This run uses the ASAP7 PDK with modified .lib files. The gates' delay, capacitance and power values were changed, so the results differ from those of the original ASAP7. The other PDK files (.lef, .gds, wire RC) are unchanged.

<file path="config.mk">
export PLATFORM = asap7
export DESIGN_NAME = fpu_arbiter
export DESIGN_NICKNAME = d
export VERILOG_FILES = /design/src/rtl/fpu_arbiter.sv
export SDC_FILE = /design/constraint.sdc
export NUM_CORES = 1
export LEC_CHECK = 0
export ABC_AREA = 1
export BC_NLDM_LIB_FILES = /design/modified/asap7sc7p5t_AO_RVT_FF_nldm_211120.lib /design/modified/asap7sc7p5t_INVBUF_RVT_FF_nldm_220122.lib /design/modified/asap7sc7p5t_OA_RVT_FF_nldm_211120.lib /design/modified/asap7sc7p5t_SIMPLE_RVT_FF_nldm_211120.lib /design/modified/asap7sc7p5t_SEQ_RVT_FF_nldm_220123.lib
export BUFFER_PORTS_ARGS = -buffer_cell BUFx2_ASAP7_75t_R
export CAP_MARGIN = 20
export CORE_MARGIN = 1
export CORE_UTILIZATION = 30
export CORNER = BC
export CTS_CLUSTER_SIZE = 20
export DETAILED_ROUTE_END_ITERATION = 12
export GPL_TIMING_DRIVEN = 0
export PLACE_DENSITY = 0.55
export SLEW_MARGIN = 30
export SYNTH_ARGS = -nofsm -noshare
export SYNTH_HDL_FRONTEND = slang
export SYNTH_SLANG_ARGS = --single-unit
</file>
<file path="constraint.sdc">
# times in ps, capacitances in fF
create_clock -name clock100KHz -period 400 [get_ports clock100KHz]
set_clock_uncertainty 5 [all_clocks]
set_input_delay 40 -clock clock100KHz [delete_from_list [all_inputs] [get_ports clock100KHz]]
set_output_delay 40 -clock clock100KHz [all_outputs]
set_load 2 [all_outputs]
</file>
<file path="src/rtl/fpu_arbiter.sv">
// Round-robin arbiter sharing one fixed-latency FPU adder between N_REQ requesters.
// Optional sticky exception flags are enabled by defining FPU_ARB_STICKY_FLAGS_EN.
module fpu_arbiter #(
    parameter int N_REQ   = 4,
    parameter int FPU_LAT = 2
) (
    input  logic                       clock100KHz,
    input  logic                       reset,
    input  logic [N_REQ-1:0]           req_valid_in,
    input  logic [32*N_REQ-1:0]        req_op_a_in,
    input  logic [32*N_REQ-1:0]        req_op_b_in,
    output logic [N_REQ-1:0]           req_ready_out,
    output logic [N_REQ-1:0]           rsp_valid_out,
    output logic [31:0]                rsp_data_out,
    output logic [3:0]                 rsp_status_out,
    output logic [31:0]                fpu_op_a_out,
    output logic [31:0]                fpu_op_b_out,
    input  logic [31:0]                fpu_data_in,
    input  logic [3:0]                 fpu_status_in,
`ifdef FPU_ARB_STICKY_FLAGS_EN
    input  logic                       sticky_clr_in,
    output logic [2:0]                 sticky_flags_out,
`endif
    output logic                       busy_out,
    output logic [$clog2(N_REQ)-1:0]   grant_id_out
);
    localparam int IW = $clog2(N_REQ);

    typedef enum logic [1:0] {IDLE, WAIT, RESP} state_t;

    state_t        state_q, state_d;
    logic [3:0]    cnt_q, cnt_d;
    logic [IW-1:0] rr_ptr_q, rr_ptr_d;
    logic [IW-1:0] grant_q, grant_d;
    logic [31:0]   op_a_q, op_a_d;
    logic [31:0]   op_b_q, op_b_d;
    logic [31:0]   rsp_data_q, rsp_data_d;
    logic [3:0]    rsp_status_q, rsp_status_d;

    logic [IW-1:0] win_idx;
    logic          any_valid;
    logic [IW:0]   scan_idx;
    logic [31:0]   op_a_arr [N_REQ];
    logic [31:0]   op_b_arr [N_REQ];

    genvar gi;
    generate
        for (gi = 0; gi < N_REQ; gi++) begin : g_req
            assign op_a_arr[gi]      = req_op_a_in[32*gi +: 32];
            assign op_b_arr[gi]      = req_op_b_in[32*gi +: 32];
            assign req_ready_out[gi] = !reset && (state_q == IDLE) && any_valid
                                       && (win_idx == IW'(gi));
            assign rsp_valid_out[gi] = (state_q == RESP) && (grant_q == IW'(gi));
        end
    endgenerate

    // Scan upward from rr_ptr with wrap; the first valid index wins.
    always_comb begin
        win_idx   = '0;
        any_valid = 1'b0;
        scan_idx  = '0;
        for (int k = 0; k < N_REQ; k++) begin
            scan_idx = {1'b0, rr_ptr_q} + (IW+1)'(k);
            if (scan_idx >= (IW+1)'(N_REQ))
                scan_idx = scan_idx - (IW+1)'(N_REQ);
            if (!any_valid && req_valid_in[scan_idx[IW-1:0]]) begin
                any_valid = 1'b1;
                win_idx   = scan_idx[IW-1:0];
            end
        end
    end

    always_comb begin
        state_d      = state_q;
        cnt_d        = cnt_q;
        rr_ptr_d     = rr_ptr_q;
        grant_d      = grant_q;
        op_a_d       = op_a_q;
        op_b_d       = op_b_q;
        rsp_data_d   = rsp_data_q;
        rsp_status_d = rsp_status_q;
        case (state_q)
            IDLE: begin
                if (any_valid) begin
                    state_d  = WAIT;
                    op_a_d   = op_a_arr[win_idx];
                    op_b_d   = op_b_arr[win_idx];
                    grant_d  = win_idx;
                    rr_ptr_d = (win_idx == IW'(N_REQ-1)) ? '0 : win_idx + IW'(1);
                    cnt_d    = 4'(FPU_LAT);
                end
            end
            WAIT: begin
                cnt_d = cnt_q - 4'd1;
                // The counter hits zero on this edge: the FPU result is valid now.
                if (cnt_q == 4'd1) begin
                    rsp_data_d   = fpu_data_in;
                    rsp_status_d = fpu_status_in;
                    state_d      = RESP;
                end
            end
            RESP:    state_d = IDLE;
            default: state_d = IDLE;
        endcase
    end

    always_ff @(posedge clock100KHz or posedge reset) begin
        if (reset) begin
            state_q      <= IDLE;
            cnt_q        <= '0;
            rr_ptr_q     <= '0;
            grant_q      <= '0;
            op_a_q       <= '0;
            op_b_q       <= '0;
            rsp_data_q   <= '0;
            rsp_status_q <= '0;
        end else begin
            state_q      <= state_d;
            cnt_q        <= cnt_d;
            rr_ptr_q     <= rr_ptr_d;
            grant_q      <= grant_d;
            op_a_q       <= op_a_d;
            op_b_q       <= op_b_d;
            rsp_data_q   <= rsp_data_d;
            rsp_status_q <= rsp_status_d;
        end
    end

    assign fpu_op_a_out   = op_a_q;
    assign fpu_op_b_out   = op_b_q;
    assign rsp_data_out   = rsp_data_q;
    assign rsp_status_out = rsp_status_q;
    assign busy_out       = (state_q != IDLE);
    assign grant_id_out   = grant_q;

`ifdef FPU_ARB_STICKY_FLAGS_EN
    logic [2:0] sticky_q, sticky_d;

    // A RESP in the same cycle as a clear still contributes its flags.
    always_comb begin
        sticky_d = sticky_clr_in ? 3'b000 : sticky_q;
        if (state_q == RESP)
            sticky_d = sticky_d | rsp_status_q[3:1];
    end

    always_ff @(posedge clock100KHz or posedge reset) begin
        if (reset) sticky_q <= '0;
        else       sticky_q <= sticky_d;
    end

    assign sticky_flags_out = sticky_q;
`endif

endmodule

</file>
<file path="asap7_excerpts/config.mk">
# From asap7/config.mk (excerpt)
# The design's config.mk overrides what is set with ?=.
export DONT_USE_CELLS          = *x1p*_ASAP7* *xp*_ASAP7*
export DONT_USE_CELLS          += SDF* ICG*
export IO_PLACER_H             ?= M4
export IO_PLACER_V             ?= M5
export MIN_ROUTING_LAYER       ?= M2
export MIN_CLK_ROUTING_LAYER   ?= M4
export MAX_ROUTING_LAYER       ?= M7
</file>
<file path="asap7_excerpts/tech.lef">
# From asap7/lef/asap7_tech_1x_201209.lef (excerpt)
LAYER M2
  TYPE ROUTING ;
  DIRECTION HORIZONTAL ;
  WIDTH 0.018 ;
  PITCH 0.045 0.036 ;
END M2
LAYER M3
  TYPE ROUTING ;
  DIRECTION VERTICAL ;
  PITCH 0.036 ;
  WIDTH 0.018 ;
END M3
LAYER M4
  TYPE ROUTING ;
  DIRECTION HORIZONTAL ;
  PITCH 0.048 ;
  WIDTH 0.024 ;
END M4
LAYER M5
  TYPE ROUTING ;
  DIRECTION VERTICAL ;
  PITCH 0.048 ;
  WIDTH 0.024 ;
END M5
LAYER M6
  TYPE ROUTING ;
  DIRECTION HORIZONTAL ;
  PITCH 0.064 ;
  WIDTH 0.032 ;
END M6
LAYER M7
  TYPE ROUTING ;
  DIRECTION VERTICAL ;
  PITCH 0.064 ;
  WIDTH 0.032 ;
  TYPE ROUTING ;
  DIRECTION VERTICAL ;
END M7
# From asap7/lef/asap7sc7p5t_28_R_1x_220121a.lef (excerpt)
SITE asap7sc7p5t
  CLASS CORE ;
  SIZE 0.054 BY 0.270 ;
END asap7sc7p5t
</file>
<file path="asap7_excerpts/setRC.tcl">
# From asap7/setRC.tcl (excerpt)
# Resistance in kohm and capacitance in fF, per um of wire. Final timing uses extracted values instead.
set_layer_rc -layer M2 -resistance 4.62311E-02 -capacitance 1.84542E-01
set_layer_rc -layer M3 -resistance 3.63251E-02 -capacitance 1.53955E-01
set_layer_rc -layer M4 -resistance 2.03083E-02 -capacitance 1.89434E-01
set_layer_rc -layer M5 -resistance 1.93005E-02 -capacitance 1.71593E-01
set_layer_rc -layer M6 -resistance 1.18619E-02 -capacitance 1.76146E-01
set_layer_rc -layer M7 -resistance 1.25311E-02 -capacitance 1.47030E-01
set_wire_rc -signal -resistance 3.23151E-02 -capacitance 1.73323E-01
set_wire_rc -clock -resistance 5.13971E-02 -capacitance 1.44549E-01
</file>
<file path="asap7_excerpts/modified/cells.lib">
/* Modified .lib (not the original ASAP7 values) */
/* An excerpt, not the whole library; the values are the modified ones that the flow read. It holds,
   for a selection of cell families, the type with the most instances after synthesis of run 1. Some
   cells of the worst setup path after layout of run 1 are included. Some of that path's arcs have
   their delay table, with only the index points near the path's slews and loads. Where several
   tables fit an arc's edges, the slowest sets its delay; tables that set no delay on this path are
   left out. The other tables are samples, cut to their first index points. Units and nominal
   conditions, the same in each file, are given once. Everything else is left out. */
/* /design/modified/asap7sc7p5t_AO_RVT_FF_nldm_211120.lib (modified) */
library (asap7sc7p5t_AO_RVT_FF_nldm_211120) {
  delay_model : table_lookup;
  capacitive_load_unit (1,ff);
  leakage_power_unit : "1pW";
  time_unit : "1ps";
  voltage_unit : "1V";
  input_threshold_pct_fall : 50;
  input_threshold_pct_rise : 50;
  nom_voltage : 0.77;
  output_threshold_pct_fall : 50;
  output_threshold_pct_rise : 50;
  slew_lower_threshold_pct_fall : 10;
  slew_lower_threshold_pct_rise : 10;
  slew_upper_threshold_pct_fall : 90;
  slew_upper_threshold_pct_rise : 90;
  lu_table_template (delay_template_7x7_x1) {
    variable_1 : input_net_transition;
    variable_2 : total_output_net_capacitance;
  }
  cell (AO21x1_ASAP7_75t_R) {
    area : 0.08748;
    leakage_power () {
      value : 111.541;
    }
    pin (Y) {
      direction : output;
      function : "(A1 * A2) + (B)";
      max_capacitance : 46.08;
      timing () {
        related_pin : "B";
        timing_sense : positive_unate;
        timing_type : combinational;
        when : "(!A1 * A2)";
        cell_rise (delay_template_7x7_x1) {
          index_1 ("10, 20, 40");
          index_2 ("1.44, 2.88");
          values ( \
            "16.8655, 21.621", \
            "19.4852, 24.2882", \
            "22.9349, 27.7273" \
          );
        }
      }
    }
    pin (A1) {
      direction : input;
      capacitance : 0.558007;
    }
    pin (A2) {
      direction : input;
      capacitance : 0.570756;
    }
    pin (B) {
      direction : input;
      capacitance : 0.571017;
    }
  }
}
/* /design/modified/asap7sc7p5t_INVBUF_RVT_FF_nldm_220122.lib (modified) */
library (asap7sc7p5t_INVBUF_RVT_FF_nldm_211120) {
  lu_table_template (delay_template_7x7_x1) {
    variable_1 : input_net_transition;
    variable_2 : total_output_net_capacitance;
  }
  cell (BUFx2_ASAP7_75t_R) {
    area : 0.0729;
    leakage_power () {
      value : 155.692;
    }
    pin (Y) {
      direction : output;
      function : "A";
      max_capacitance : 92.16;
    }
    pin (A) {
      direction : input;
      capacitance : 0.467404;
    }
  }
  cell (BUFx3_ASAP7_75t_R) {
    area : 0.08748;
    pin (Y) {
      direction : output;
      function : "A";
      max_capacitance : 92.16;
      timing () {
        related_pin : "A";
        timing_sense : positive_unate;
        timing_type : combinational;
        cell_rise (delay_template_7x7_x1) {
          index_1 ("5, 10, 20");
          index_2 ("11.52, 23.04");
          values ( \
            "18.6904, 27.6362", \
            "19.9852, 28.9323", \
            "22.3229, 31.2729" \
          );
        }
      }
    }
    pin (A) {
      direction : input;
      capacitance : 0.561746;
    }
  }
  cell (INVx1_ASAP7_75t_R) {
    area : 0.04374;
    leakage_power () {
      value : 44.6842;
    }
    pin (Y) {
      direction : output;
      function : "!A";
      max_capacitance : 46.08;
    }
    pin (A) {
      direction : input;
      capacitance : 0.820459;
    }
  }
  cell (INVx2_ASAP7_75t_R) {
    area : 0.05832;
    pin (Y) {
      direction : output;
      function : "!A";
      max_capacitance : 92.16;
      timing () {
        related_pin : "A";
        timing_sense : negative_unate;
        timing_type : combinational;
        cell_fall (delay_template_7x7_x1) {
          index_1 ("20, 40, 80");
          index_2 ("1.44, 2.88, 5.76");
          values ( \
            "7.44951, 10.4364, 15.0001", \
            "9.3489, 13.3855, 19.479", \
            "11.551, 16.9062, 25.0049" \
          );
        }
      }
    }
    pin (A) {
      direction : input;
      capacitance : 1.58454;
    }
  }
}
/* /design/modified/asap7sc7p5t_OA_RVT_FF_nldm_211120.lib (modified) */
library (asap7sc7p5t_OA_RVT_FF_nldm_211120) {
  lu_table_template (delay_template_7x7_x1) {
    variable_1 : input_net_transition;
    variable_2 : total_output_net_capacitance;
  }
  power_lut_template (power_template_7x7_x1) {
    variable_1 : input_transition_time;
    variable_2 : total_output_net_capacitance;
  }
  cell (OAI21x1_ASAP7_75t_R) {
    area : 0.11664;
    leakage_power () {
      value : 263.735;
    }
    pin (Y) {
      direction : output;
      function : "(!A1 * !A2) + (!B)";
      max_capacitance : 46.08;
      timing () {
        related_pin : "B";
        timing_sense : negative_unate;
        timing_type : combinational;
        when : "(!A1 * A2)";
        cell_fall (delay_template_7x7_x1) {
          index_1 ("10, 20");
          index_2 ("5.76, 11.52, 23.04");
          values ( \
            "21.615, 35.3134, 62.5888", \
            "25.2128, 38.8559, 66.1516" \
          );
        }
      }
      internal_power () {
        related_pin : "B";
        when : "(!A1 * A2)";
        rise_power (power_template_7x7_x1) {
          index_1 ("5, 10");
          index_2 ("0.72, 1.44");
          values ( \
            "0.286932, 0.29248", \
            "0.280285, 0.283633" \
          );
        }
      }
    }
    pin (A1) {
      direction : input;
      capacitance : 1.18964;
    }
    pin (A2) {
      direction : input;
      capacitance : 1.03576;
    }
    pin (B) {
      direction : input;
      capacitance : 1.32373;
    }
  }
}
/* /design/modified/asap7sc7p5t_SIMPLE_RVT_FF_nldm_211120.lib (modified) */
library (asap7sc7p5t_SIMPLE_RVT_FF_nldm_250407) {
  lu_table_template (delay_template_7x7) {
    variable_1 : input_net_transition;
    variable_2 : total_output_net_capacitance;
  }
  power_lut_template (power_template_7x7) {
    variable_1 : input_transition_time;
    variable_2 : total_output_net_capacitance;
  }
  cell (AND3x1_ASAP7_75t_R) {
    area : 0.08748;
    pin (Y) {
      direction : output;
      function : "(A * B * C)";
      max_capacitance : 46.08;
      timing () {
        related_pin : "A";
        timing_sense : positive_unate;
        timing_type : combinational;
        cell_rise (delay_template_7x7) {
          index_1 ("10, 20, 40");
          index_2 ("0.72, 1.44");
          values ( \
            "23.8915, 27.4678", \
            "27.3883, 30.9833", \
            "32.0985, 35.7296" \
          );
        }
      }
    }
    pin (A) {
      direction : input;
      capacitance : 0.535724;
    }
    pin (B) {
      direction : input;
      capacitance : 0.502207;
    }
    pin (C) {
      direction : input;
      capacitance : 0.529242;
    }
  }
  cell (AND4x1_ASAP7_75t_R) {
    area : 0.10206;
    cell_leakage_power : 121.698;
    leakage_power () {
      value : 121.698;
    }
    pin (Y) {
      direction : output;
      function : "(A * B * C * D)";
      max_capacitance : 46.08;
    }
    pin (A) {
      direction : input;
      capacitance : 0.539224;
    }
    pin (B) {
      direction : input;
      capacitance : 0.503364;
    }
    pin (C) {
      direction : input;
      capacitance : 0.501931;
    }
    pin (D) {
      direction : input;
      capacitance : 0.516646;
    }
  }
  cell (NAND2x1_ASAP7_75t_R) {
    area : 0.08748;
    cell_leakage_power : 200.813;
    leakage_power () {
      value : 200.813;
    }
    pin (Y) {
      direction : output;
      function : "(!A) + (!B)";
      max_capacitance : 46.08;
      timing () {
        related_pin : "B";
        timing_sense : negative_unate;
        timing_type : combinational;
        cell_fall (delay_template_7x7) {
          index_1 ("10, 20");
          index_2 ("0.72, 1.44, 2.88");
          values ( \
            "6.89821, 8.932, 12.2837", \
            "8.35438, 11.0541, 15.3444" \
          );
        }
      }
      internal_power () {
        related_pin : "B";
        rise_power (power_template_7x7) {
          index_1 ("5, 10, 20");
          index_2 ("0.72, 1.44, 2.88");
          values ( \
            "0.204604, 0.223698, 0.241169", \
            "0.186611, 0.203177, 0.222446", \
            "0.18025, 0.19016, 0.203456" \
          );
        }
      }
    }
    pin (A) {
      direction : input;
      capacitance : 1.02503;
    }
    pin (B) {
      direction : input;
      capacitance : 1.02652;
    }
  }
  cell (NOR2x1_ASAP7_75t_R) {
    area : 0.08748;
    cell_leakage_power : 91.2871;
    leakage_power () {
      value : 91.2871;
    }
    pin (Y) {
      direction : output;
      function : "(!A * !B)";
      max_capacitance : 46.08;
      timing () {
        related_pin : "A";
        timing_sense : negative_unate;
        timing_type : combinational;
        cell_rise (delay_template_7x7) {
          index_1 ("5, 10, 20");
          index_2 ("0.72, 1.44");
          values ( \
            "9.12969, 11.6715", \
            "10.7696, 13.3926", \
            "12.8823, 16.0096" \
          );
        }
      }
    }
    pin (A) {
      direction : input;
      capacitance : 0.893341;
    }
    pin (B) {
      direction : input;
      capacitance : 0.905436;
    }
  }
  cell (TIEHIx1_ASAP7_75t_R) {
    area : 0.04374;
    cell_leakage_power : 2.32644;
    leakage_power () {
      value : 2.32644;
    }
    pin (H) {
      direction : output;
      function : "1";
    }
  }
}
/* /design/modified/asap7sc7p5t_SEQ_RVT_FF_nldm_220123.lib (modified) */
library (asap7sc7p5t_SEQ_RVT_FF_nldm_220123) {
  lu_table_template (delay_template_7x7) {
    variable_1 : input_net_transition;
    variable_2 : total_output_net_capacitance;
  }
  power_lut_template (passive_power_template_7x1) {
    variable_1 : input_transition_time;
  }
  cell (DFFASRHQNx1_ASAP7_75t_R) {
    area : 0.37908;
    leakage_power () {
      value : 287.913;
    }
    pin (QN) {
      direction : output;
      function : "IQN";
      max_capacitance : 46.08;
      timing () {
        related_pin : "CLK";
        timing_sense : non_unate;
        timing_type : rising_edge;
        cell_fall (delay_template_7x7) {
          index_1 ("5, 10, 20");
          index_2 ("0.72, 1.44");
          values ( \
            "40.9051, 45.2936", \
            "42.6212, 47.0152", \
            "45.7596, 50.1468" \
          );
        }
      }
    }
    pin (CLK) {
      direction : input;
      capacitance : 0.52831;
      internal_power () {
        when : "(!D * !RESETN * !SETN * !QN)";
        rise_power (passive_power_template_7x1) {
          index_1 ("5, 10, 20");
          values ( \
            "0.277635, 0.273618, 0.269727" \
          );
        }
      }
    }
    pin (D) {
      direction : input;
      capacitance : 0.6546;
    }
    pin (RESETN) {
      direction : input;
      capacitance : 0.843054;
    }
    pin (SETN) {
      direction : input;
      capacitance : 1.22268;
    }
    ff (IQN,IQNN) {
      clear : "!SETN";
      clocked_on : "CLK";
      next_state : "!D";
      preset : "!RESETN";
    }
  }
}
</file>
# results with the modified .lib
---- The excerpt's cells in the synthesized netlist of run 1 ----
cells by type
  cell type         number  area (um2)
  NAND2x1           357     31.230
  OAI21x1           133     15.513
  INVx1             120     5.249
  NOR2x1            112     9.798
  DFFASRHQNx1       110     41.699
  BUFx2             49      3.572
  AO21x1            43      3.762
  BUFx3             21      1.837
  AND4x1            5       0.510
  AND3x1            5       0.437
  INVx2             4       0.233
  TIEHIx1           1       0.044
  other types (12)  159     24.713
  all cells         1119    138.597

---- Cell delays on the worst setup path of the routed design of run 1 ----
Extracted parasitics: loads include the wires, and delays are computed at the effective capacitance, not at the whole load.
start of the path
  path kind ............................... register to output
  launch clock arrival .................... 37.9 ps
arcs
  cell type    timing arc  edges         input wire delay (ps)  input transition (ps)  fanout  output load (fF)  cell delay (ps)  output arrival (ps)
  DFFASRHQNx1  CLK to QN   rise to fall  0.0                    14.4                   1       1.35              47.7             85.6
  BUFx6f       A to Y      fall to fall  0.2                    20.7                   4       5.33              15.4             101.3
  INVx2        A to Y      fall to rise  0.7                    7.8                    2       2.20              7.1              109.0
  BUFx6f       A to Y      rise to rise  0.1                    9.2                    10      12.57             14.8             124.0
  NAND2x1      B to Y      rise to fall  1.5                    15.2                   2       1.70              10.7             136.2
  NAND2x1      B to Y      fall to rise  0.1                    14.0                   1       2.22              14.7             151.0
  NAND2x2      B to Y      rise to fall  0.2                    21.6                   2       3.48              12.3             163.4
  NAND2x2      B to Y      fall to rise  0.2                    16.2                   5       7.00              19.6             183.2
  INVx2        A to Y      rise to fall  0.4                    30.7                   1       1.11              7.6              191.3
  NAND2x1      B to Y      fall to rise  0.1                    9.4                    2       1.74              11.6             203.0
  AO21x1       B to Y      rise to rise  0.1                    19.4                   1       1.59              19.7             222.8
  OAI21x1      B to Y      rise to fall  0.2                    15.8                   6       8.23              29.0             252.0
  INVx2        A to Y      fall to rise  1.4                    50.8                   3       1.64              13.3             266.8
  BUFx3        A to Y      rise to rise  0.1                    16.1                   10      12.41             18.7             285.5
  AND3x1       A to Y      rise to rise  6.8                    33.6                   1       0.77              30.8             323.1
  BUFx2        A to Y      rise to rise  0.1                    13.7                   1       3.31              15.6             338.8
at the end point
  arrival ................................. 339.6 ps
  required time ........................... 355.0 ps
  setup slack ............................. 15.4 ps

# results with the modified .lib
==> results.tsv, run 1 <==
stage	metric	value	unit
routing	total number of vias	11224	
routing	mean number of vias per cell	6.19	
floorplanning	number of placement rows	79	
synthesis	portion of the post-synthesis area used by sequential elements	30.1	%
synthesis	top cells by area in the synthesized netlist	DFFASRHQNx1, NAND2x1, NAND3x1	
clocking	H-tree depth reported by CTS	3	
sta	RSZ-0062 raised after global routing	no	
hold_path	hold crit path type	in -> async	
clocking	root buf cell	BUFx8	
synthesis	Post-Synthesis Cells	1119	
clocking	Clock Tree Buf Depth	2	
critical_path	Worst Setup Start Kind	flop	
finish	Syn-to-layout area delta	30.9	%
critical_path	slowest cell on the critical path	DFFASRHQNx1	
finish	fin cells	1814	
critical_path	kind of critical path	reg -> out	
global_routing	via count of the first global-routing pass	10792	
sta	Finish-stage setup viols	0	
global_routing	first-pass GRT wire length	6150	microns
placement	pre-CTS worst setup slack	54.1	ps
critical_path	buffering stage count on the worst path with inverters included	7	
sta	Least-Margin Pin Slew	66.3	ps
finish	area taken by multi-input logic gates	84.4	sq um
clocking	number of CTS-inserted buffers	9	
finish	Antenna Cells	0	
sta	setup total negative slack	0	ps
synthesis	share of the synthesized area in the top cell type	30.1	%
finish	fin nets	1949	
finish	Layout fillers	2384	
synthesis	number of storage elements in the synthesis netlist	110	
critical_path	Critical Path Max Stage Delay	48	ps
clocking	TritonCTS clock tree	done	
critical_path	cell family with most CP delay	simple AND/OR/NAND/NOR gates	
sta	count of pins over their slew limit	0	
floorplanning	Core Footprint	457	sq um
routing	Post-Route WL	4120	microns
synthesis	mapped cell area	139	sq um
critical_path	Critical Path Fanout Max	10	
sta	post-route fraction of the period consumed by the critical path	96.1	%
critical_path	data arrival at the endpoint of the critical path	340	ps
floorplanning	initial cell density of the core	30.3	%
floorplanning	I/O Pins	409	
global_routing	total global routing overflow	0	
sta	tightest slew margin relative to the limit	79.3	%
routing	DRC violation count after routing	0	
finish	Register Area	41.7	sq um
placement	count of placed standard cells including taps	1796	
finish	layout cell share with drive strength beyond 1	31.8	%
placement	half-perimeter wire length after detailed placement	3360	microns
flow_run	max-cap violations	0	
placement	global placer's final weighted congestion	0.560	
clocking	source-to-sink clock delay at the later pin of the worst-skew pair	38	ps
clocking	post_cts resized	0	
synthesis	synth warn	1	
sta	final hold vios	0	
routing	total routed wire length on the M2 layer	1710	microns
routing	number of nets with antenna violations after routing	0	
routing	DRC violation total after the first TritonRoute iteration	166	
clocking	number of sinks on the clock net	110	
synthesis	count of different cell masters after synthesis	24	
routing	amount of wire on M3 after detailed routing	1650	microns
global_routing	all-layer global routing usage	8.98	%
synthesis	cell taking the most area after synthesis	DFFASRHQNx1	
routing	M4 wirelength from detailed routing	495	microns
critical_path	CP Capture Type	output port	
sta	setup ws final	15.4	ps
finish	Post-Layout Inst Area	181	sq um
sta	Peak Freq	2600	MHz
synthesis	average cell area after synthesis	0.124	sq um
routing	WL per Instance	2.27	microns
clocking	Reg clk slew, reported paths	16	ps
global_routing	pin count of the biggest net entering global routing	52	
sta	final period demand of the worst path	385	ps
floorplanning	DIE HEIGHT	23.5	microns
critical_path	ordered cell list for the critical path	BUFx6f, INVx2, BUFx6f, NAND2x1, NAND2x1, NAND2x2, NAND2x2, INVx2, NAND2x1, AO21x1, OAI21x1, INVx2, BUFx3, AND3x1, BUFx2	
routing	drt pass-1 iters	4	
critical_path	worst endpoint required time	355	ps
placement	total placed instance area	178	sq um
placement	port bufs	408	
floorplanning	Die X-Extent	23.5	microns
status	status	complete, no violations	
floorplanning	total die area	552	sq um
-- per-stage QoR --
stage	hold slack, ps	util (%)
2_1_floorplan	39.6	-
3_3_place_gp	42.8	38.9
3_5_place_dp	43.7	39.0
4_1_cts	0.771	39.6
5_1_grt	0.542	39.7
6_report	2.09	39.7
-- layout make-up --
class | count | share of cell area (%)
clock buffers | 10 | 0.916
inverters | 124 | 3.05
multi-input cells | 802 | 46.5
well taps | 158 | 2.54
clock inverters | 6 | 0.667
tie cells | 110 | 2.65
repair buffers | 412 | 16.8
plain buffers | 82 | 3.86
flip-flops and latches | 110 | 23.0
-- cell usage in the layout (no fill, tap or decap) --
cell / instances
BUFx2: 457
NAND2x1: 357
OAI21x1: 133
NAND3x1: 129
INVx1: 119
NOR2x1: 112
DFFASRHQNx1: 110
TIEHIx1: 110
AO21x1: 43
BUFx3: 24
BUFx8: 9
BUFx6f: 7
AND4x1: 5
NAND2x2: 5
AND3x1: 5
INVx2: 4
AOI21x1: 4
BUFx4f: 3
NOR2x2: 3
OAI22x1: 2
OA21x2: 2
INVx3: 2
CKINVDCx5p33: 2
BUFx16f: 2
BUFx5: 1
NOR3x1: 1
OA22x2: 1
BUFx4: 1
INVx4: 1
INVx5: 1
CKINVDCx8: 1
-- cells by family after synthesis --
logic type	share of synthesized area (%)
and+or+nand+nor	46.2
buffers and inverters	9.00
AOI/OAI and AO/OA	14.7
DFF	30.1
other	0.0316
-- cell usage after synthesis (all sizes together) --
master,count
OA22,1
NAND3,129
OAI22,2
TIEHI,1
OA21,2
NAND2,362
INV,124
AND3,5
NOR2,115
NOR3,1
DFFASRHQN,110
AND4,5
OAI21,133
BUF,82
AO21,43
AOI21,4
-- registers in the layout, indices dropped and copies added (netlist names) --
signal,count
cnt_q,4
rsp_status_out,4
fpu_op_b_out,32
rsp_data_out,32
state_q,2
rr_ptr_q,2
fpu_op_a_out,32
grant_id_out,2
-- worst paths after layout --
check                               start          endpoint  slack [ps]  depth (start not counted)
setup / recovery              rr_ptr_q[0]  req_ready_out[0]          15                         15
hold / removal                      reset   fpu_op_b_out[7]           2                          2
setup reg to reg              rr_ptr_q[0]   fpu_op_b_out[1]          78                         16
hold reg to reg                  cnt_q[1]          cnt_q[1]          44                          1
max in group asynchronous           reset          cnt_q[0]         337                          3
min in group clock100KHz   fpu_data_in[9]   rsp_data_out[9]           6                          2
-- metal layers --
layer  up-vias  GRT usage [%]
M7           -              0
M6           0              0
M5           4           4.04
M4         183           4.67
M3         692           14.9
M2        5905           21.2
M1        4440              -
-- timing repair --
action	CTS	global route
setup buffers	0	2
setup endpoints to repair	0	2
hold buffers	0	0
Power of run 1 is not shown: default switching activity piles up to over one toggle a cycle in this logic, so the estimate is an artifact.
==> inputs of run 2 (changes only) <==
--- a/config.mk
+++ b/config.mk
@@ -16,6 +16,8 @@
 export DETAILED_ROUTE_END_ITERATION = 12
 export GPL_TIMING_DRIVEN = 0
 export PLACE_DENSITY = 0.55
+export RECOVER_POWER = 25
+export REMOVE_ABC_BUFFERS = 1
 export SLEW_MARGIN = 30
 export SYNTH_ARGS = -nofsm -noshare
 export SYNTH_HDL_FRONTEND = slang
==> constraint.sdc (replaced) <==
# times in ps, capacitances in fF
create_clock -name clock100KHz -period 347 [get_ports clock100KHz]
set_clock_uncertainty 5 [all_clocks]
set_input_delay 34.7 -clock clock100KHz [delete_from_list [all_inputs] [get_ports clock100KHz]]
set_output_delay 34.7 -clock clock100KHz [all_outputs]
set_load 2 [all_outputs]
# results with the modified .lib
==> run 2 against run 1 <==
  * The flow now finishes with violations (negative setup slack)
  * First-iteration DRC count shrank 6.6%
  * Cell count grew 4.7%
  * Sequential share of layout area shrank 2.2 points
  * Critical endpoint is now req_ready_out[1]
==> results.tsv, run 2 (same netlist as run 1, synthesis figures left out) <==
stage	metric	value	unit	change
clocking	source-to-sink clock delay at the later pin of the worst-skew pair	38	ps	about the same
finish	Syn-to-layout area delta	44.5	%	was 30.9%
clocking	H-tree depth reported by CTS	3		unchanged
hold_path	hold crit path type	in -> reg		was in -> async
finish	commonest cells after routing, fill and taps aside	BUFx2, NAND2x1, OAI21x1		unchanged
routing	WL per Instance	2.20	microns	was 2.27 microns
sta	count of pins over their slew limit	0		unchanged
critical_path	Critical Path Fanout Max	5		was 10
global_routing	global-route M3 utilization	14.9	%	about the same
sta	final hold vios	0		unchanged
global_routing	first-pass GRT wire length	6000	microns	was 6150 microns
sta	Peak Freq	2710	MHz	
clocking	number of CTS-inserted buffers	9		unchanged
placement	global placer's final weighted congestion	0.548		was 0.560
global_routing	most heavily used metal layer in global routing	M2		unchanged
global_routing	grt M4 use	5.06	%	was 4.67%
floorplanning	I/O Pins	409		unchanged
floorplanning	Core Footprint	457	sq um	unchanged
global_routing	pin count of the biggest net entering global routing	38		was 52
sta	tightest slew margin relative to the limit	58.6	%	was 79.3%
hold_path	launch instance of the worst min-delay path	fpu_data_in[30]		
clocking	TritonCTS clock tree	done		unchanged
global_routing	via count of the first global-routing pass	10748		was 10792
sta	Least-Margin Pin Slew	132	ps	was 66.3 ps
sta	RSZ-0062 raised after global routing	yes		was no
finish	Layout fillers	2369		was 2384
critical_path	CP Capture Type	output port		unchanged
finish	Antenna Cells	0		unchanged
routing	DRC violation count after routing	0		unchanged
clocking	root buf cell	BUFx8		unchanged
floorplanning	initial cell density of the core	30.3	%	unchanged
hold_path	hold-critical path depth	2		
flow_run	max-cap violations	0		unchanged
global_routing	total global routing overflow	0		unchanged
critical_path	Worst Setup Start Kind	flop		unchanged
global_routing	all-layer global routing usage	8.58	%	was 8.98%
finish	layout cell share with drive strength beyond 1	36.8	%	was 31.8%
routing	mean number of vias per cell	6.26		was 6.19
critical_path	Reg2Reg Launch Point	rr_ptr_q[0]		unchanged
critical_path	kind of critical path	reg -> out		unchanged
critical_path	launching instance or port of the critical path	rr_ptr_q[0]		unchanged
status	status	finished, violations left		was complete, no violations
clocking	number of sinks on the clock net	110		unchanged
sta	setup total negative slack	-58.9	ps	was 0 ps
sta	final period demand of the worst path	370	ps	
critical_path	endpoint of the worst register-to-register path	fpu_op_a_out[12]		was fpu_op_b_out[1]
sta	setup ws final	-22.5	ps	was 15.4 ps
finish	area taken by multi-input logic gates	86.2	sq um	was 84.4 sq um
sta	Finish-stage setup viols	3		was 0
sta	post-route fraction of the period consumed by the critical path	106	%	
routing	DRC violation total after the first TritonRoute iteration	155		was 166
critical_path	worst reg-to-reg path cell count	19		was 16
floorplanning	Die X-Extent	23.5	microns	unchanged
clocking	Clock Tree Buf Depth	2		unchanged
finish	most common library cell in the layout ignoring fill and taps	BUFx2		unchanged
floorplanning	DIE HEIGHT	23.5	microns	unchanged
routing	total number of vias	11880		was 11224
floorplanning	total die area	552	sq um	unchanged
global_routing	grt M2 use	19.3	%	was 21.2%
clocking	Reg clk slew, reported paths	14	ps	was 16 ps
hold_path	endpoint of the worst hold-timing path	rsp_data_out[30]		
critical_path	worst endpoint required time	307	ps	was 355 ps
critical_path	FF-to-FF setup slack	3	ps	was 78 ps
placement	port bufs	408		unchanged
routing	Post-Route WL	4180	microns	was 4120 microns
routing	number of nets with antenna violations after routing	0		unchanged
finish	fin nets	2034		was 1949
routing	drt pass-1 iters	4		unchanged
status	failing checks	negative setup slack		
critical_path	data arrival at the endpoint of the critical path	330	ps	was 340 ps
placement	half-perimeter wire length after detailed placement	3110	microns	was 3360 microns
finish	Register Area	41.7	sq um	unchanged
floorplanning	number of placement rows	79		unchanged
-- run 2: cell count changes in the layout (fill, tap and decap cells not counted), sizes merged --
cell and delta:
CKINVDC -3, INV +2, BUF +86
-- run 2: per-layer routing --
layer	vias to the layer above	wire length [microns]
M6	0	0
M4	220	564
M1	4607	-
M5	0	238
M7	-	0
M3	783	1770
M2	6270	1610
-- run 2: critical path, stage by stage, from the launching register on --
cell and delay (ps):
DFFASRHQNx1 49, BUFx3 20, INVx5 12, BUFx6f 13
NAND2x2 7, NAND2x2 11, NAND2x2 10, NAND2x2 13
BUFx6f 14, NOR2x2 10, BUFx3 12, AOI21x1 12
OAI21x1 15, BUFx10 18, BUFx12f 12, INVx13 7
BUFx16f 11, AND3x1 24, BUFx3 13
-- run 2: worst max path at each step --
stage / slack [ps] / to
final: -23 / req_ready_out[1]
after global routing: -35 / req_ready_out[1]
after CTS: -19 / req_ready_out[1]
after detailed placement: -156 / req_ready_out[1]
after global placement: -2176 / req_ready_out[0]
after floorplan: -1648 / req_ready_out[0]
-- run 2: final cells by class --
class                           count  share of cell area (%)
Clock buffer                       13                    1.16
Timing Repair inverter              2                  0.0946
Clock inverter                      3                   0.131
Inverter                          124                    2.94
Multi-Input combinational cell    802                    43.0
Tie cell                          110                    2.40
Sequential cell                   110                    20.8
Tap cell                          158                    2.30
Timing Repair Buffer              577                    27.1
-- run 2: metrics by stage --
stage	area, sq um	hold WS [ps]	cells	utilization (%)	setup slack, ps
3_3_place_gp	171	43.4	1712	37.3	-2176
4_1_cts	191	0.607	1815	41.8	-18.9
5_1_grt	200	0.514	1899	43.8	-35.2
2_1_floorplan	136	34.4	1146	-	-1648
3_5_place_dp	185	37.8	1765	40.4	-156
6_report	200	3.70	1899	43.8	-22.5
-- run 2: timing repair --
item | CTS | global route
pin swaps | 24 | 41
setup buffers | 36 | 79
setup endpoints to repair | 75 | 28
resized for setup | 38 | 44
hold buffers | 1 | 4
cloned | 4 | 11
hold endpoints to repair | 10 | 4
Power of run 2 is left out for the same reason.
==> inputs of run 3 (changes only) <==
--- a/config.mk
+++ b/config.mk
@@ -5,7 +5,6 @@
 export SDC_FILE = /design/constraint.sdc
 export NUM_CORES = 1
 export LEC_CHECK = 0
-export ABC_AREA = 1
 export BC_NLDM_LIB_FILES = /design/modified/asap7sc7p5t_AO_RVT_FF_nldm_211120.lib /design/modified/asap7sc7p5t_INVBUF_RVT_FF_nldm_220122.lib /design/modified/asap7sc7p5t_OA_RVT_FF_nldm_211120.lib /design/modified/asap7sc7p5t_SIMPLE_RVT_FF_nldm_211120.lib /design/modified/asap7sc7p5t_SEQ_RVT_FF_nldm_220123.lib
 export BUFFER_PORTS_ARGS = -buffer_cell BUFx2_ASAP7_75t_R
 export CAP_MARGIN = 20
@@ -15,10 +14,11 @@
 export CTS_CLUSTER_SIZE = 20
 export DETAILED_ROUTE_END_ITERATION = 12
 export GPL_TIMING_DRIVEN = 0
-export PLACE_DENSITY = 0.55
+export PLACE_DENSITY = 0.57
 export RECOVER_POWER = 25
 export REMOVE_ABC_BUFFERS = 1
 export SLEW_MARGIN = 30
 export SYNTH_ARGS = -nofsm -noshare
 export SYNTH_HDL_FRONTEND = slang
 export SYNTH_SLANG_ARGS = --single-unit
+export TNS_END_PERCENT = 20
# results with the modified .lib
==> run 3 against run 2 <==
  * The flow still finishes with violations (negative setup slack)
  * Design area decreased by 20%
  * Fmax up 2.2%
  * Cell count fell by 18%
  * Critical path type is now reg -> reg
==> results.tsv, run 3 <==
stage	metric	value	unit	change
status	status	finished, violations left		unchanged
status	failing checks	negative setup slack		unchanged
global_routing	total global routing overflow	0		unchanged
synthesis	area fraction in compound gates after synthesis	38.6	%	was 14.7%
synthesis	portion of the post-synthesis area used by sequential elements	36.0	%	was 30.1%
synthesis	average cell area after synthesis	0.127	sq um	was 0.124 sq um
placement	global placer's final weighted congestion	0.569		was 0.548
flow_run	max-cap violations	0		unchanged
placement	half-perimeter wire length after detailed placement	3030	microns	was 3110 microns
clocking	TritonCTS clock tree	done		unchanged
finish	most common library cell in the layout ignoring fill and taps	BUFx2		unchanged
critical_path	FF-to-FF setup slack	-15	ps	was 3 ps
synthesis	combinational family with the most area after synthesis	compound AO/OA/AOI/OAI gates		was simple AND/OR/NAND/NOR gates
critical_path	Critical Path Fanout Max	64		was 5
power_and_ir_drop	Static Leakage	177	nW	
synthesis	top cells by area in the synthesized netlist	DFFASRHQNx1, OA211x2, AO21x1		was DFFASRHQNx1, NAND2x1, NAND3x1
synthesis	number of storage elements in the synthesis netlist	110		unchanged
synthesis	mapped cell area	116	sq um	was 139 sq um
critical_path	ordered cell list for the critical path	AND3x1, AO221x1, AO21x2, NAND2x2, OA211x2		was BUFx3, INVx5, BUFx6f, NAND2x2, NAND2x2, NAND2x2, NAND2x2, BUFx6f, NOR2x2, BUFx3, AOI21x1, OAI21x1, BUFx10, BUFx12f, INVx13, BUFx16f, AND3x1, BUFx3
clocking	Reg clk slew, reported paths	23	ps	was 14 ps
clocking	number of CTS-inserted buffers	9		unchanged
critical_path	Worst Setup Start Kind	flop		unchanged
clocking	source-to-sink clock delay at the later pin of the worst-skew pair	47	ps	was 38 ps
critical_path	worst endpoint required time	373	ps	was 307 ps
clocking	H-tree depth reported by CTS	3		unchanged
global_routing	pin count of the biggest net entering global routing	69		was 38
finish	fin cells	1558		was 1899
finish	Post-Layout Inst Area	160	sq um	was 200 sq um
sta	final period demand of the worst path	362	ps	was 370 ps
synthesis	most frequently used flop master after synthesis	DFFASRHQNx1		unchanged
synthesis	parity-gate share of the synthesized area counting xor and xnor cells	0.277	%	was 0%
floorplanning	total die area	469	sq um	was 552 sq um
critical_path	kind of critical path	reg -> reg		was reg -> out
synthesis	count of different cell masters after synthesis	28		was 24
routing	DRC violation total after the first TritonRoute iteration	219		was 155
critical_path	CP Capture Type	flop		was output port
routing	total number of vias	11741		was 11880
global_routing	all-layer global routing usage	10.6	%	was 8.58%
sta	setup ws final	-14.6	ps	was -22.5 ps
floorplanning	number of placement rows	72		was 79
synthesis	synth cell count leaders	OA211x2, INVx1, DFFASRHQNx1, AO21x1, BUFx2		was NAND2x1, OAI21x1, NAND3x1, INVx1, NOR2x1
finish	Syn-to-layout area delta	38.5	%	was 44.5%
critical_path	Critical Path Max Stage Delay	88	ps	was 49 ps
hold_path	hold crit path type	in -> reg		unchanged
clocking	number of sinks on the clock net	110		unchanged
routing	amount of wire on M3 after detailed routing	1860	microns	was 1770 microns
floorplanning	Core Footprint	381	sq um	was 457 sq um
routing	Post-Route WL	4250	microns	was 4180 microns
synthesis	post-synthesis adder-cell area fraction	0	%	unchanged
critical_path	data arrival at the endpoint of the critical path	387	ps	was 330 ps
routing	WL per Instance	2.73	microns	was 2.20 microns
finish	layout cell share with drive strength beyond 1	57.9	%	was 36.8%
critical_path	slowest cell on the critical path	NAND2x2		was DFFASRHQNx1
synthesis	cell taking the most area after synthesis	DFFASRHQNx1		unchanged
placement	port bufs	408		unchanged
finish	Antenna Cells	0		unchanged
routing	mean number of vias per cell	7.54		was 6.26
synthesis	synth warn	1		unchanged
sta	count of pins over their slew limit	0		unchanged
power_and_ir_drop	cell area power density	19800	mW/mm^2	
synthesis	synthesized-area fraction occupied by and/or/nand/nor cells	13.1	%	was 46.2%
floorplanning	initial cell density of the core	30.4	%	was 30.3%
finish	fin nets	1707		was 2034
clocking	Clock Tree Buf Depth	2		unchanged
synthesis	Post-Synthesis Cells	915		was 1119
sta	Peak Freq	2770	MHz	was 2710 MHz
global_routing	via count of the first global-routing pass	10703		was 10748
synthesis	ys async rst share	100	%	unchanged
placement	total placed instance area	155	sq um	was 185 sq um
floorplanning	DIE HEIGHT	21.6	microns	was 23.5 microns
sta	Finish-stage setup viols	39		was 3
synthesis	share of the synthesized area in the top cell type	36.0	%	was 30.1%
floorplanning	Die X-Extent	21.6	microns	was 23.5 microns
routing	DRC violation count after routing	0		unchanged
placement	count of placed standard cells including taps	1498		was 1765
sta	final hold vios	0		unchanged
sta	Least-Margin Pin Slew	218	ps	was 132 ps
sta	post-route fraction of the period consumed by the critical path	104	%	was 106%
floorplanning	I/O Pins	409		unchanged
finish	commonest cells after routing, fill and taps aside	BUFx2, OA211x2, INVx1		was BUFx2, NAND2x1, OAI21x1
sta	RSZ-0062 raised after global routing	yes		unchanged
clocking	root buf cell	BUFx4		was BUFx8
routing	M4 wirelength from detailed routing	697	microns	was 564 microns
global_routing	first-pass GRT wire length	6170	microns	was 6000 microns
routing	drt pass-1 iters	4		unchanged
sta	tightest slew margin relative to the limit	31.9	%	was 58.6%
routing	total routed wire length on the M2 layer	1490	microns	was 1610 microns
routing	number of nets with antenna violations after routing	0		unchanged
synthesis	most common cell in the netlist	OA211x2		was NAND2x1
power_and_ir_drop	VDD IR-drop max	0.00509	V	
[run 3: cell types whose count changed after synthesis, moves of 62 or more]
| cell | before | now |
|---|---|---|
| OR4x1 | 0 | 68 |
| NAND2x1 | 357 | 71 |
| OAI21x1 | 133 | 1 |
| AO21x1 | 43 | 105 |
| NOR2x1 | 112 | 3 |
| OA211x2 | 0 | 256 |
| NAND3x1 | 129 | 1 |
[run 3: final cells by class]
type	instances	area, sq um
clock inverter	4	0.350
inverter	115	5.03
clock buffer	12	1.88
sequential	110	41.7
tie	110	4.81
tap	144	4.20
multi-input combinational	577	60.8
fill	1993	221
timing repair buffer	486	41.6
[run 3: where the power goes]
part | total, W | switching (W) | internal [W] | leakage [nW]
clock | 0.000286 | 0.000184 | 0.000102 | 3.34
sequential | 0.000882 | 0.000168 | 0.000715 | 20.3
combinational | 0.00202 | 0.00110 | 0.000916 | 154
[run 3: critical path, delay by kind of cell, from the launching register on]
| kind | cells | cell delay [ps] |
|---|---|---|
| flops | 1 | 68 |
| simple gates | 2 | 114 |
| compound gates | 3 | 128 |
[run 3: repair_timing]
| item | 4_1_cts | 5_1_grt |
|---|---|---|
| hold buffers | 37 | 1 |
| cloned | 2 | 0 |
| setup buffers | 2 | 0 |
| resized for setup | 0 | 1 |
| pin swaps | 4 | 7 |
| endpoints found under the hold margin | 59 | 2 |
| endpoints found under the setup margin | 31 | 93 |
[run 3: path summary, 6_finish.rpt]
kind,from,to,depth (start not counted)
worst max-delay path,rr_ptr_q[0],fpu_op_b_out[25],5
worst min-delay path,fpu_data_in[29],rsp_data_out[29],3
worst max register to register,rr_ptr_q[0],fpu_op_b_out[25],5
worst min register to register,cnt_q[3],cnt_q[3],2
max in group asynchronous,reset,fpu_op_b_out[16],6
min in group asynchronous,reset,fpu_op_b_out[31],4
[run 3: routing by layer]
metal,track usage (%),up-vias,part of all wire [%]
M3,19.3,921,44
M2,23.3,6379,35
M7,0,-,0
M1,-,4231,-
M4,6.42,204,16
M6,0,0,0
M5,3.51,6,4.8
[run 3: logic make-up after synthesis]
kind of cell    count (synthesis)
flops                         110
xor+xnor                        2
other cells                     1
simple gates                  160
buf+inv                       229
compound gates                413
[run 3: through the flow]
step	hold slack [ps]	util, %	setup slack, ps	TNS [ps]	power (W)
final	5.87	42.1	-14.6	-446	0.00318
after global routing	1.64	42.1	-19.0	-731	0.00332
after CTS	0.493	42.0	-4.16	-70.6	0.00320
after floorplan	36.3	-	-170	-9831	0.00236
after global placement	46.9	38.2	-298	-24341	0.00291
after detailed placement	44.5	40.6	-21.1	-505	0.00289
Note: power is estimated with default switching activity, not from simulation.
